[config.mk]
export PLATFORM = asap7
export DESIGN_NAME = seg_scan_driver
export DESIGN_NICKNAME = d
export VERILOG_FILES = /design/src/rtl/seg_scan_driver.sv
export SDC_FILE = /design/constraint.sdc
export NUM_CORES = 1
export LEC_CHECK = 0
export BUFFER_PORTS_ARGS = -buffer_cell BUFx2_ASAP7_75t_R
export CAP_MARGIN = 20
export CORE_ASPECT_RATIO = 1.2
export CORE_UTILIZATION = 45
export CORNER = BC
export DETAILED_ROUTE_END_ITERATION = 10
export GPL_ROUTABILITY_DRIVEN = 0
export GPL_TIMING_DRIVEN = 0
export PLACE_DENSITY = 0.76
export SLEW_MARGIN = 15
export SYNTH_ARGS = -nofsm -noshare
export SYNTH_HDL_FRONTEND = slang
export SYNTH_SLANG_ARGS = --single-unit
[constraint.sdc]
# times in ps, capacitances in fF
create_clock -name clk -period 580 [get_ports clk]
set_input_delay 58 -clock clk [delete_from_list [all_inputs] [get_ports clk]]
set_output_delay 58 -clock clk [all_outputs]
set_load 5 [all_outputs]
[src/rtl/seg_scan_driver.sv]
// ---------------------------------------------------------------------------
// seg_scan_driver
//
// Time-multiplexed driver for a row of common-anode 7-segment digits. Each
// digit is driven for SCAN_DIV clock cycles in turn, 0 up to DIGITS-1. New
// display data is staged in a pending register and only moves to the active
// register at the frame wrap, so a single frame never mixes old and new data.
//
// Parameters
//   DIGITS    number of multiplexed digits (1..8)
//   SCAN_DIV  clock cycles each digit is driven (>= 1)
//   HEX_EN    1: nibbles 10..15 show A..F, 0: they are blanked
//   LZ_BLANK  1: leading zeros are blanked (digit 0 is always shown)
//
// Ports
//   clk         sole clock, rising edge
//   rst_N       asynchronous active-low reset
//   number      packed nibbles, digit 0 in [3:0]
//   dp_in       decimal-point request per digit, 1 = lit
//   load        1-cycle strobe capturing number and dp_in
//   pin_out     segments {g,f,e,d,c,b,a}, active-low
//   dp_out      decimal point, active-low
//   dig_sel     digit enables, active-low, exactly one low after reset
//   frame_done  1-cycle pulse after each completed scan frame
// ---------------------------------------------------------------------------
module seg_scan_driver #(
  parameter int DIGITS   = 4,
  parameter int SCAN_DIV = 50000,
  parameter int HEX_EN   = 1,
  parameter int LZ_BLANK = 1
) (
  input  logic                  clk,
  input  logic                  rst_N,
  input  logic [4*DIGITS-1:0]   number,
  input  logic [DIGITS-1:0]     dp_in,
  input  logic                  load,
  output logic [6:0]            pin_out,
  output logic                  dp_out,
  output logic [DIGITS-1:0]     dig_sel,
  output logic                  frame_done
);

  // Counters need at least one bit even when they only ever hold zero.
  localparam int IDX_W = (DIGITS > 1) ? $clog2(DIGITS) : 1;
  localparam int CNT_W = (SCAN_DIV > 1) ? $clog2(SCAN_DIV) : 1;
  localparam logic [IDX_W-1:0] IDX_MAX = IDX_W'(DIGITS - 1);
  localparam logic [CNT_W-1:0] CNT_MAX = CNT_W'(SCAN_DIV - 1);
  localparam logic [6:0] SEG_BLANK = 7'b1111111;

  logic [CNT_W-1:0]    cnt_q, cnt_d;
  logic [IDX_W-1:0]    idx_q, idx_d;
  logic [4*DIGITS-1:0] pendNum_q, pendNum_d;
  logic [DIGITS-1:0]   pendDp_q, pendDp_d;
  logic [4*DIGITS-1:0] actNum_q, actNum_d;
  logic [DIGITS-1:0]   actDp_q, actDp_d;
  logic [6:0]          pin_q, pin_d;
  logic                dp_q, dp_d;
  logic [DIGITS-1:0]   sel_q, sel_d;
  logic                fd_q, fd_d;

  logic                digitEnd;
  logic                wrap;
  logic [3:0]          curNib;
  logic                curDp;
  logic                curBlank;
  logic                allZero;
  logic [DIGITS-1:0]   blankMask;

  // Nibble to active-low {g,f,e,d,c,b,a}.
  function automatic logic [6:0] segDecode(input logic [3:0] v);
    logic [6:0] s;
    case (v)
      4'h0:    s = 7'b1000000;
      4'h1:    s = 7'b1111001;
      4'h2:    s = 7'b0100100;
      4'h3:    s = 7'b0110000;
      4'h4:    s = 7'b0011001;
      4'h5:    s = 7'b0010010;
      4'h6:    s = 7'b0000010;
      4'h7:    s = 7'b1111000;
      4'h8:    s = 7'b0000000;
      4'h9:    s = 7'b0010000;
      4'hA:    s = 7'b0001000;
      4'hB:    s = 7'b0000011;
      4'hC:    s = 7'b1000110;
      4'hD:    s = 7'b0100001;
      4'hE:    s = 7'b0000110;
      default: s = 7'b0001110;
    endcase
    if ((HEX_EN == 0) && (v > 4'd9)) begin
      s = SEG_BLANK;
    end
    return s;
  endfunction

  always_comb begin
    digitEnd = (cnt_q == CNT_MAX);
    wrap     = digitEnd && (idx_q == IDX_MAX);

    cnt_d = digitEnd ? '0 : cnt_q + 1'b1;
    idx_d = idx_q;
    if (digitEnd) begin
      idx_d = wrap ? '0 : idx_q + 1'b1;
    end

    // A load on the wrap edge goes straight through to the active copy,
    // because the active register takes the pending register's next value.
    pendNum_d = load ? number : pendNum_q;
    pendDp_d  = load ? dp_in  : pendDp_q;
    actNum_d  = wrap ? pendNum_d : actNum_q;
    actDp_d   = wrap ? pendDp_d  : actDp_q;

    // Walk from the top digit down: a digit is a leading zero when it and
    // every digit above it are zero. Digit 0 always shows its value.
    allZero   = 1'b1;
    blankMask = '0;
    for (int k = DIGITS - 1; k >= 0; k--) begin
      allZero      = allZero && (actNum_q[4*k +: 4] == 4'd0);
      blankMask[k] = allZero && (k != 0) && (LZ_BLANK != 0);
    end

    curNib   = '0;
    curDp    = 1'b0;
    curBlank = 1'b0;
    for (int k = 0; k < DIGITS; k++) begin
      if (idx_q == IDX_W'(k)) begin
        curNib   = actNum_q[4*k +: 4];
        curDp    = actDp_q[k];
        curBlank = blankMask[k];
      end
    end

    // Outputs reflect the digit index held before this edge.
    pin_d = curBlank ? SEG_BLANK : segDecode(curNib);
    dp_d  = ~curDp;
    sel_d = ~(DIGITS'(1) << idx_q);
    fd_d  = wrap;
  end

  always_ff @(posedge clk or negedge rst_N) begin
    if (!rst_N) begin
      cnt_q     <= '0;
      idx_q     <= '0;
      pendNum_q <= '0;
      pendDp_q  <= '0;
      actNum_q  <= '0;
      actDp_q   <= '0;
      pin_q     <= SEG_BLANK;
      dp_q      <= 1'b1;
      sel_q     <= '1;
      fd_q      <= 1'b0;
    end else begin
      cnt_q     <= cnt_d;
      idx_q     <= idx_d;
      pendNum_q <= pendNum_d;
      pendDp_q  <= pendDp_d;
      actNum_q  <= actNum_d;
      actDp_q   <= actDp_d;
      pin_q     <= pin_d;
      dp_q      <= dp_d;
      sel_q     <= sel_d;
      fd_q      <= fd_d;
    end
  end

  assign pin_out    = pin_q;
  assign dp_out     = dp_q;
  assign dig_sel    = sel_q;
  assign frame_done = fd_q;

endmodule

# After elaboration in Yosys (flattened, before gate mapping)
# Memories as Yosys holds them, arrays and structs flattened.
# Cells that the tools add are included.
[totals]
register_bits = 71
rom_bits = 112
inputBits = 23
out_inout_bits = 13
wordCells = 43
n_memories = 1
[op_classes]
n_addsub = 2
n_eq_ne = 4
shifts = 1
n_mux = 16
bitwise_logic = 2
reduce_logical = 7
[memory_table]
columns = ["name", "words", "width", "read_ports", "rd_clocked_by_memory_dff", "wr", "line", "rtl"]
rows = [
  ["(no name shown)", 16, 7, 1, 0, 0, "72", "case (v)"],
]
[op_table]
columns = ["cell", "n"]
rows = [
  ["16-bit 2-to-1 mux", 2],
  ["4-bit 2-to-1 mux", 5],
  ["16-bit by 1-bit adder with 16-bit output, second input constant", 1],
  ["16-bit equality test, second input constant", 1],
  ["4-bit zero test", 3],
  ["1-bit 2-to-1 mux", 7],
  ["7-bit 2-to-1 mux", 1],
  ["2-bit equality test, second input constant", 2],
  ["4-bit NOT", 1],
  ["1-bit by 2-bit left shift with 4-bit output, first input constant", 1],
  ["1-bit logical AND", 3],
  ["2-bit by 1-bit adder with 2-bit output, second input constant", 1],
  ["2-bit by 1-bit equality test with 1-bit output, second input constant", 1],
  ["2-bit zero test", 1],
  ["2-bit 2-to-1 mux", 1],
  ["1-bit NOT", 1],
]

# Longest topological paths before layout
# Gate-level depths: netlist of run 1.
[logic_depth]
depth_word = 7
mapped_depth = 8
ltp_nobuf = 5

# Worst setup path before layout of run 1
# OpenSTA, ideal clock, no wires.
[synth_timing]
path_type = "reg2reg"
startpoint = "register cnt_q[0]"
endpoint = "register actNum_q[12]"
setup_ps = 14.6
t_arrival_ps = 188.5
required_time_ps = 565.4
path_slack_ps = 376.9
stages_incl_launch_ff = 8
n_path_buf = 3
period_less_slack_ps = 203.1
path_cell_list = "DFFASRHQNx1 > OR4x1 > BUFx6f > OR5x1 > BUFx6f > BUFx12f > NAND2x1 > OA21x2"
[synth_between]
elab_chain_len = 2
[synth_rtl]
columns = ["item", "line", "rtl"]
rows = [
  ["from (decl)", "50", "logic [CNT_W-1:0] cnt_q, cnt_d;"],
  ["from (signal assigned)", "153", "cnt_q <= cnt_d;"],
  ["16-bit equality test", "97", "digitEnd = (cnt_q == CNT_MAX);"],
  ["1-bit logical AND", "98", "wrap = digitEnd && (idx_q == IDX_MAX);"],
  ["to (signal assigned)", "157", "actNum_q <= actNum_d;"],
  ["to (decl)", "54", "logic [4*DIGITS-1:0] actNum_q, actNum_d;"],
]
# Every way passes these cells.
# A chain may end at the register's enable or synchronous reset.

# Worst setup path in the final report of run 1
[layout_timing]
startpoint = "register cnt_q[0]"
endpoint = "register actNum_q[11]"
# Same word-level chain as after synthesis.

==> qor.log, run 1 <==
qor: status.run_status complete, no violations
qor: drt.via_count_of_the_routed_design 3099
qor: worst_setup_path.required 613 ps
qor: worst_setup_path.timing.reg2reg.setup_slack 362 ps
qor: worst_setup_path.startpoint cnt_q[0]
qor: synth.synth.lib_cells_used.distinct 36
qor: power_and_ir_drop.cell_internal_pwr 0.000200 W
qor: power_and_ir_drop.irDropWorstVdd 1.96 mV
qor: power_and_ir_drop.seq_power_share 46.2%
qor: finish.finish.utilization 56.0%
qor: global_routing.grt_use_total 6.30%
qor: synth.synth_common_cells 71 x DFFASRHQNx1_ASAP7_75t_R, 51 x NAND2x1_ASAP7_75t_R, 44 x OA21x2_ASAP7_75t_R
qor: sta.fin_crit_sh 37.6%
qor: sta.setup_repair_after_global_routing_missed_its_margin false
qor: power_and_ir_drop.combPwrFrac 9.0%
qor: synth.synth.ff_latch_count 71
qor: worst_setup_path.worstPathCellList OR4x1 > BUFx6f > OR5x1 > BUFx6f > BUFx12f > NAND2x1 > OA21x2
qor: run.cap_violations 0
qor: sta.max_freq 4590 MHz
qor: worst_setup_path.number_of_cells_on_the_critical_path 7
qor: placement.dp_hpwl 582 um
qor: finish.finish.net_count 450
qor: power_and_ir_drop.design_power_total 0.000280 W
qor: worst_setup_path.largest_stage_delay_on_the_critical_path 56 ps
qor: drt.detail-route-antenna-nets 0
qor: die.floorplan.rows 42
qor: finish.total_inserted_antenna_cells 0
qor: clock_network.ctsRootBufferMaster BUFx4_ASAP7_75t_R
qor: die.coreArea 110 um^2
qor: sta.setup_viol_count_final 0
qor: die.chipHeight 13.7 um
qor: clock_network.cts_resized 0
qor: synth.post-synth-top-count-cell DFFASRHQNx1_ASAP7_75t_R
qor: clock_network.clkSinkCount 71
qor: synth.mappedNetlistArea 51.0 um^2
qor: drt.pre_antenna_drt_iters 3
qor: worst_setup_path.criticalPathCategory reg -> reg
qor: worst_setup_path.crit_path_buffers_inverters 3
qor: synth.asyncSetResetFlopFracSynth 100%
qor: sta.slew_headroom 79.3%
qor: sta.finClkSkew 3.02 ps
qor: synth.synth_largest_area_cell DFFASRHQNx1_ASAP7_75t_R
qor: die.die-area 160 um^2
qor: synth.synth_cells 309
qor: die.boundaryPins 36
qor: power_and_ir_drop.power.net_switching 0.0000799 W
qor: worst_setup_path.cp.arrival 251 ps
qor: clock_network.clock_path_buffers 2
qor: synth.postSynthAreaPerCell 0.165 um^2
qor: sta.hold_ws 17.2 ps
qor: finish.drive_above_1_share 37.0%
qor: sta.final.setup.worst_slack 362 ps
qor: drt.wl_m3 394 um
qor: clock_network.clock_latency 47 ps
qor: sta.hold_violations 0
qor: clock_network.cts_buffers 9
qor: die.initial_utilization 46.6%
qor: worst_setup_path.timing.critical_path.max_delay_family simple AND/OR/NAND/NOR gates
qor: drt.wirelength 781 um
qor: global_routing.via_count_of_the_first_global_routing_pass 2887
qor: synth.seq_area_frac_synth 52.7%
qor: worst_setup_path.ff2ff_path_depth 7
qor: worst_setup_path.crit_slowest_cell DFFASRHQNx1_ASAP7_75t_R
qor: power_and_ir_drop.clockPowerShare 44.8%
qor: clock_network.htree_levels 3
qor: worst_setup_path.critPathCaptureType flop
qor: worst_setup_path.worst_r2r_startpoint cnt_q[0]
qor: worst_setup_path.crit_fanout 10
qor: placement.port_buffers 35
qor: worst_setup_path.worstSetupEndpoint actNum_q[11]
qor: synth.netlist_top_cells_area DFFASRHQNx1_ASAP7_75t_R 53%, OA21x2_ASAP7_75t_R 8.8%, NAND2x1_ASAP7_75t_R 8.7%
qor: worst_hold_path.hp-class in -> async
qor: sta.final_period_minus_worst_setup_slack 218 ps
qor: drt.wl_m4 55 um
qor: finish.area_growth 20.3%
qor: drt.drtIter0Drc 64
qor: worst_setup_path.most_frequent_cell_on_the_critical_path BUFx6f_ASAP7_75t_R
qor: worst_setup_path.setup.worst_path.start_class flop
qor: drt.average_via_count_per_standard_cell 6.03
qor: sta.finalSetupTns 0 ps
qor: clock_network.clk_pin_slew 17 ps
qor: global_routing.grt_max_degree 72
qor: synth.synthDominantCellAreaShare 52.7%
qor: die.chipWidth 11.7 um
qor: clock_network.hold_buffers 0
qor: clock_network.cts.repair_timing.setup_buffer_count 0
qor: drt.remaining_drc_errors 0
qor: worst_setup_path.reg2reg_to actNum_q[11]
qor: drt.per_cell_routed_wire_length 1.52 um
qor: power_and_ir_drop.leakage 32.6 nW
qor: synth.synth_warnings 1
qor: drt.wl_m2 297 um
qor: global_routing.grt_overflow_total 0
qor: synth.ys.flop_type DFFASRHQNx1_ASAP7_75t_R
qor: sta.max_slew.worst_pin.slew 66.3 ps
qor: power_and_ir_drop.power.density_cell_area 4560 nW/um^2
qor: placement.detailedPlace.worstSlack 368 ps
qor: clock_network.cts_tree done
qor: sta.timing.final.max_slew_violations 0
qor: global_routing.first_pass_grt_wire_length 1290 um
qor: power_and_ir_drop.power_switching_share 28.6%
how the worst min path moves through the flow:
stage                     cells past startpoint       from           end  slack, ps
after floorplan                               0      rst_N    dig_sel[0]         32
after global placement                        1  cnt_q[15]     cnt_q[15]         40
after detailed placement                      1  cnt_q[15]     cnt_q[15]         41
after CTS                                     2  number[4]  pendNum_q[4]         24
after global routing                          1      rst_N      cnt_q[3]         15
final                                         1      rst_N      cnt_q[3]         17
layout make-up:
class / count / area [um^2]
plain buffers: 14 / 1.74
clock buffers: 12 / 1.44
clock inverters: 2 / 0.190
fillers: 586 / 48.2
inverters: 26 / 1.18
multi-input cells: 197 / 21.2
flip-flops and latches: 71 / 26.9
well taps: 84 / 2.45
tie cells: 71 / 3.11
repair buffers: 37 / 3.19
logic make-up (layout without fill, tap and decap cells):
logic type	after synthesis	in the layout	synth area share (%)
other	1	71	0.0857
xor gates and xnor gates	9	9	2.83
AOI/OAI and AO/OA	83	83	20.0
DFF	71	71	52.7
adders and majority gates	1	1	0.257
and+or+nand+nor	104	104	18.4
buffers and inverters	40	91	5.71
placed cells by master (no fill, tap or decap), drive strengths merged, types with 4 or more instances in the layout:
master,count
DFFASRHQN,71
OA21,44
INV,28
AO21,5
BUF,63
OR4,8
OAI21,6
AO221,4
XOR2,5
OR2,6
OA211,7
AND3,4
XNOR2,4
AND4,4
AO211,6
NAND2,51
TIEHI,71
AND2,16
AOI211,5
OR3,7
NOR2,5
state kept, by name, summed over array words and instances (netlist names), 2 cells and up:
register   cells
pendDp_q       4
pendNum_q     16
cnt_q         16
idx_q          2
actDp_q        4
dig_sel        4
pin_out        7
actNum_q      16
metal layers:
| metal | vias up | GRT usage [%] | share of wire (%) |
|---|---|---|---|
| M4 | 29 | 1.96 | 7.0 |
| M3 | 140 | 12.6 | 50 |
| M6 | 0 | 0 | 0 |
| M5 | 0 | 3.26 | 4.4 |
| M7 | - | 0 | 0 |
| M1 | 1214 | - | - |
| M2 | 1716 | 13.2 | 38 |
metrics by stage:
step | instance area [um^2] | cells
after floorplan | 54.1 | 379
after global placement | 59.1 | 498
after detailed placement | 59.1 | 498
after CTS | 60.7 | 512
after global routing | 61.4 | 514
final | 61.4 | 514
power groups by stage:
stage	sequential, W	combinational [W]	clock, W
after global placement	0.000133	0.0000229	0
after CTS	0.000129	0.0000232	0.000127
final	0.000129	0.0000252	0.000125
after detailed placement	0.000133	0.0000232	0
after floorplan	0.000132	0.0000150	0
after global routing	0.000129	0.0000267	0.000133
(Power assumes the default switching activity.)
==> run 2: changes to the inputs <==
--- a/config.mk
+++ b/config.mk
@@ -13,7 +13,7 @@
 export DETAILED_ROUTE_END_ITERATION = 10
 export GPL_ROUTABILITY_DRIVEN = 0
 export GPL_TIMING_DRIVEN = 0
-export PLACE_DENSITY = 0.76
+export PLACE_DENSITY = 0.78
 export SLEW_MARGIN = 15
 export SYNTH_ARGS = -nofsm -noshare
 export SYNTH_HDL_FRONTEND = slang
==> constraint.sdc (replaced) <==
# times in ps, capacitances in fF
create_clock -name clk -period 190 [get_ports clk]
set_input_delay 19 -clock clk [delete_from_list [all_inputs] [get_ports clk]]
set_output_delay 19 -clock clk [all_outputs]
set_load 5 [all_outputs]
==> run 2 against run 1 <==
Net effect:
- the flow now finishes with violations (setup timing)
- clock-buffer cell count rose by 1
- register-to-register slack lost 370 ps
- first-iteration DRC count up 16%
- sequential power grew to 3.1 times the previous value
- global-route usage rose by 0.80 points
- critical path depth shrank 1
- clock power rose to 3.3 times the previous value
- non-clock buffer count is 79 higher
- critical path type unchanged
- critical endpoint is now actDp_q[3]
==> qor.log, run 2 (synthesized netlist as in run 1, its figures left out) <==
qor: worst_setup_path.worstPathCellList OR4x1 > OR5x1 > BUFx6f > BUFx6f > NAND2x1 > OA21x2
qor: power_and_ir_drop.combPwrFrac 10.7%
qor: power_and_ir_drop.cell_internal_pwr 0.000646 W
qor: drt.drtIter0Drc 74
qor: die.chipWidth 11.7 um
qor: finish.postLayoutCellArea 69.0 um^2
qor: finish.total_inserted_antenna_cells 0
qor: clock_network.clk_pin_slew 18 ps
qor: global_routing.grt_max_degree 72
qor: drt.wl_m3 501 um
qor: worst_setup_path.largest_stage_delay_on_the_critical_path 45 ps
qor: finish.drive_above_1_share 49.7%
qor: placement.detailedPlace.worstSlack -18.3 ps
qor: worst_setup_path.crit_slowest_cell DFFASRHQNx1_ASAP7_75t_R
qor: worst_setup_path.ff2ff_path_depth 6
qor: placement.port_buffers 35
qor: drt.detail-route-antenna-nets 0
qor: worst_setup_path.setup.worst_path.start_class flop
qor: finish.mostFrequentLayoutCells 83 x BUFx2_ASAP7_75t_R, 71 x DFFASRHQNx1_ASAP7_75t_R, 71 x TIEHIx1_ASAP7_75t_R
qor: sta.max_freq 5040 MHz
qor: worst_hold_path.hp-class in -> async
qor: clock_network.cts_buffers 9
qor: drt.topRoutingLayerUsed M5
qor: worst_setup_path.critPathCaptureType flop
qor: sta.final.setup.worst_slack -8.54 ps
qor: drt.wl_m4 76 um
qor: sta.max_slew.worst_pin.slew 62.1 ps
qor: status.run_status finished with violations
qor: power_and_ir_drop.leakage 41.4 nW
qor: worst_setup_path.required 223 ps
qor: worst_setup_path.cp.arrival 231 ps
qor: die.floorplan.rows 42
qor: placement.post-place-cells 498
qor: sta.slew_headroom 80.6%
qor: sta.finClkSkew 3.46 ps
qor: drt.remaining_drc_errors 0
qor: finish.layout_top_registers actNum_q x16, cnt_q x16, pendNum_q x16
qor: clock_network.clock_path_buffers 2
qor: drt.per_cell_routed_wire_length 1.54 um
qor: global_routing.first_pass_grt_wire_length 1460 um
qor: power_and_ir_drop.power.density_cell_area 13200 nW/um^2
qor: finish.area_growth 35.3%
qor: drt.wirelength 919 um
qor: finish.mostFrequentLayoutCell BUFx2_ASAP7_75t_R
qor: worst_setup_path.most_frequent_cell_on_the_critical_path BUFx6f_ASAP7_75t_R
qor: sta.setup_repair_after_global_routing_missed_its_margin true
qor: finish.fin_cells 595
qor: placement.postPlaceCellArea 59.1 um^2
qor: run.cap_violations 0
qor: drt.wl_m2 310 um
qor: sta.setup_viol_count_final 25
qor: die.die-area 160 um^2
qor: global_routing.via_count_of_the_first_global_routing_pass 3275
qor: clock_network.clock_latency 47 ps
qor: die.chipHeight 13.7 um
qor: drt.via_count_of_the_routed_design 3561
qor: die.initial_utilization 46.6%
qor: status.failed_checks setup timing
qor: sta.fin_crit_sh 104%
qor: worst_setup_path.criticalPathCategory reg -> reg
qor: drt.average_via_count_per_standard_cell 5.98
qor: sta.final_period_minus_worst_setup_slack 199 ps
qor: global_routing.grt_overflow_total 0
qor: clock_network.cts_tree done
qor: drt.pre_antenna_drt_iters 3
qor: power_and_ir_drop.seq_power_share 43.3%
qor: finish.finish.net_count 529
qor: sta.hold_violations 0
qor: power_and_ir_drop.irDropWorstVdd 6.14 mV
qor: sta.hold_ws 2.79 ps
qor: clock_network.htree_levels 3
qor: die.coreArea 110 um^2
qor: clock_network.ctsRootBufferMaster BUFx4_ASAP7_75t_R
qor: sta.timing.final.max_slew_violations 0
qor: global_routing.grt_use_total 7.10%
qor: finish.finish.utilization 63.0%
qor: placement.dp_hpwl 590 um
qor: power_and_ir_drop.clockPowerShare 46.0%
qor: power_and_ir_drop.power.net_switching 0.000263 W
qor: worst_setup_path.crit_fanout 7
qor: power_and_ir_drop.power_switching_share 28.9%
qor: die.boundaryPins 36
qor: clock_network.clkSinkCount 71
==> run 2: what timing repair did <==
action / 4_1_cts / 5_1_grt
gates resized for setup: 9 / 15
setup buffers: 25 / 10
pin swaps: 19 / 12
setup endpoints to repair: 29 / 30
endpoints found under the hold margin: 20 / 14
gates cloned: 0 / 2
hold buffers: 40 / 3
==> run 2: through the flow <==
step	setup TNS (ps)	total power, W
3_3_place_gp	-364	0.000475
4_1_cts	-107	0.000904
3_5_place_dp	-383	0.000476
2_1_floorplan	-176	0.000450
6_report	-157	0.000909
5_1_grt	-242	0.000934
==> run 2: cell type report <==
class / instances / area (um^2)
sequential: 71 / 26.9
clock buffer: 13 / 1.57
fill: 556 / 40.6
buffer: 13 / 1.84
inverter: 26 / 1.21
tap: 84 / 2.45
multi-input combinational: 197 / 21.9
timing repair buffer: 117 / 9.80
clock inverter: 3 / 0.277
tie: 71 / 3.11
==> run 2: worst paths after layout <==
path                               start       endpoint  slack (ps)
setup / recovery                cnt_q[3]     actDp_q[3]          -9
hold / removal                     rst_N   pendNum_q[2]           3
setup reg to reg                cnt_q[3]     actDp_q[3]          -9
hold reg to reg            pendNum_q[12]  pendNum_q[12]          45
max in group asynchronous          rst_N     pin_out[3]         124
min in group clk               number[1]   pendNum_q[1]           9
==> run 2: critical path, delay by kind of cell, from the launching register on <==
family | cells | cell delay (ps)
and+or+nand+nor | 3 | 84
DFF | 1 | 45
AOI/OAI and AO/OA | 1 | 16
buffers and inverters | 2 | 36
==> run 2: layer usage <==
layer / track usage [%] / vias to the layer above
M4: 2.21 / 34
M3: 15.3 / 173
M2: 14.2 / 1980
M6: 0 / 0
M1: - / 1374
M5: 2.95 / 0
M7: 0 / -
==> run 2: power by group through the flow <==
stage               sequential [W]  combinational (W)  clock [W]
detailed placement        0.000405          0.0000707          0
CTS                       0.000395          0.0000885   0.000421
global placement          0.000405          0.0000699          0
global route              0.000394           0.000102   0.000438
floorplan                 0.000404          0.0000458          0
finish                    0.000394          0.0000972   0.000418
==> run 3: changes to the inputs <==
--- a/config.mk
+++ b/config.mk
@@ -14,6 +14,7 @@
 export GPL_ROUTABILITY_DRIVEN = 0
 export GPL_TIMING_DRIVEN = 0
 export PLACE_DENSITY = 0.78
+export SETUP_SLACK_MARGIN = 15.0
 export SLEW_MARGIN = 15
 export SYNTH_ARGS = -nofsm -noshare
 export SYNTH_HDL_FRONTEND = slang
==> run 3 against run 2 <==
Net effect:
- power shrank 1.5%
- the flow still finishes with violations (setup timing)
- fmax down 0.52%
- register-to-register slack about the same
- largest power group unchanged
- first-iteration DRC count grew 32%
==> qor.log, run 3 (synthesized netlist as in run 1, its figures left out) <==
qor: status.run_status finished with violations
qor: status.failed_checks setup timing
qor: finish.area_growth 38.0%
qor: sta.setup_viol_count_final 24
qor: drt.remaining_drc_errors 0
qor: worst_setup_path.critPathCaptureType flop
qor: power_and_ir_drop.irDropWorstVdd 5.70 mV
qor: global_routing.grt_max_degree 72
qor: drt.per_cell_routed_wire_length 1.51 um
qor: worst_setup_path.setup.worst_path.start_class flop
qor: worst_setup_path.cp.arrival 232 ps
qor: drt.average_via_count_per_standard_cell 5.86
qor: finish.total_inserted_antenna_cells 0
qor: placement.dp_hpwl 588 um
qor: drt.pre_antenna_drt_iters 4
qor: clock_network.clock_path_buffers 2
qor: placement.port_buffers 35
qor: sta.max_slew.worst_pin.slew 66.8 ps
qor: clock_network.cts_buffers 9
qor: worst_setup_path.required 223 ps
qor: finish.mostFrequentLayoutCells 84 x BUFx2_ASAP7_75t_R, 71 x DFFASRHQNx1_ASAP7_75t_R, 71 x TIEHIx1_ASAP7_75t_R
qor: sta.hold_violations 0
qor: worst_setup_path.largest_stage_delay_on_the_critical_path 45 ps
qor: global_routing.grt_overflow_total 0
qor: clock_network.clkSinkCount 71
qor: die.initial_utilization 46.6%
qor: sta.slew_headroom 79.1%
qor: die.coreArea 110 um^2
qor: clock_network.clock_latency 47 ps
qor: global_routing.grt_use_total 7.31%
qor: worst_setup_path.timing.reg2reg.setup_slack -10 ps
qor: sta.finClkSkew 2.98 ps
qor: drt.via_count_of_the_routed_design 3533
qor: worst_setup_path.ff2ff_path_depth 7
qor: sta.final_period_minus_worst_setup_slack 200 ps
qor: die.die-area 160 um^2
qor: clock_network.cts_tree done
qor: run.cap_violations 0
qor: placement.postPlaceCellArea 59.6 um^2
qor: worst_setup_path.criticalPathCategory reg -> reg
qor: sta.fin_crit_sh 105%
qor: clock_network.htree_levels 3
qor: power_and_ir_drop.leakage 44.1 nW
qor: drt.detail-route-antenna-nets 0
qor: worst_setup_path.crit_slowest_cell DFFASRHQNx1_ASAP7_75t_R
qor: finish.postLayoutCellArea 70.4 um^2
qor: clock_network.clk_pin_slew 16 ps
qor: die.boundaryPins 36
qor: worst_setup_path.crit_fanout 7
qor: finish.mostFrequentLayoutCell BUFx2_ASAP7_75t_R
qor: sta.timing.final.max_slew_violations 0
qor: finish.drive_above_1_share 50.5%
qor: power_and_ir_drop.power.density_cell_area 12700 nW/um^2
qor: global_routing.first_pass_grt_wire_length 1500 um
qor: finish.filler_cell_count 545
qor: sta.final.setup.worst_slack -9.58 ps
qor: worst_setup_path.most_frequent_cell_on_the_critical_path BUFx6f_ASAP7_75t_R
qor: sta.hold_ws 9.22 ps
qor: worst_hold_path.hp-class in -> async
qor: worst_setup_path.worstPathCellList INVx1 > OR4x1 > OR5x1 > BUFx6f > BUFx6f > NAND2x1 > OA21x2
qor: global_routing.via_count_of_the_first_global_routing_pass 3381
qor: finish.finish.net_count 537
qor: worst_setup_path.startpoint cnt_q[7]
qor: sta.max_freq 5010 MHz
qor: finish.layout_top_registers actNum_q x16, cnt_q x16, pendNum_q x16
qor: die.chipHeight 13.7 um
qor: drt.wirelength 909 um
qor: drt.drtIter0Drc 98
qor: placement.detailedPlace.worstSlack -19.5 ps
qor: clock_network.ctsRootBufferMaster BUFx4_ASAP7_75t_R
qor: worst_setup_path.worst_r2r_startpoint cnt_q[7]
qor: sta.setup_repair_after_global_routing_missed_its_margin true
qor: die.floorplan.rows 42
qor: die.chipWidth 11.7 um
-- run 3: changes by cell type in the layout (fill, tap and decap cells not counted) --
cell,before,now
INVx5_ASAP7_75t_R,2,0
INVx3_ASAP7_75t_R,3,4
AND2x4_ASAP7_75t_R,0,5
BUFx6f_ASAP7_75t_R,8,13
BUFx2_ASAP7_75t_R,83,84
BUFx12f_ASAP7_75t_R,3,4
AND2x2_ASAP7_75t_R,16,11
BUFx3_ASAP7_75t_R,35,37
-- run 3: layer usage --
| metal | wire length (um) | track usage, % | vias to the layer above | share of wire [%] |
|---|---|---|---|---|
| M6 | 0 | 0 | 0 | 0 |
| M2 | 317 | 14.2 | 1959 | 35 |
| M1 | - | - | 1390 | - |
| M3 | 499 | 15.9 | 155 | 55 |
| M7 | 0 | 0 | - | 0 |
| M4 | 61 | 2.81 | 29 | 6.7 |
| M5 | 31 | 2.79 | 0 | 3.4 |
-- run 3: metrics by stage --
stage	utilization, %	setup TNS [ps]	std cells	total power [W]
2_1_floorplan	-	-177	379	0.000450
3_3_place_gp	54.4	-374	498	0.000475
3_5_place_dp	54.4	-402	498	0.000476
4_1_cts	61.6	-121	583	0.000893
5_1_grt	64.3	-267	603	0.000925
6_report	64.3	-157	603	0.000895
-- run 3: report_power, final --
group / switching [W] / internal (W) / leakage (nW)
clock: 0.000191 / 0.000214 / 1.40
combinational: 0.0000506 / 0.0000459 / 35.0
sequential: 0.00000651 / 0.000388 / 7.77
-- run 3: critical path: cells and delay by family, from the launching register on --
kind | cells | cell delay (ps)
AOI/OAI and AO/OA | 1 | 17
DFF | 1 | 45
and+or+nand+nor | 3 | 74
buffers and inverters | 3 | 48
-- run 3: cell type report --
class	instances	area, um^2	area share (%)
Clock buffer	14	1.65	2.34
Sequential cell	71	26.9	38.2
Buffer	14	1.98	2.82
Clock inverter	2	0.146	0.207
Tap cell	84	2.45	3.48
Tie cell	71	3.11	4.41
Inverter	26	1.21	1.72
Multi-Input combinational cell	197	22.2	31.5
Timing Repair Buffer	124	10.8	15.4
-- run 3: path summary, 6_finish.rpt --
path	end
max	actNum_q[7]
min	actNum_q[8]
max reg2reg	actNum_q[7]
min reg2reg	cnt_q[15]
max in group asynchronous	dp_out
min in group clk	pendDp_q[2]
-- run 3: repair_timing --
item,CTS,global route
endpoints found under the setup margin,34,39
pin swaps,29,22
hold buffers,40,3
hold endpoints to repair,21,12
setup buffers,28,14
resized for setup,12,12
gates cloned,1,1
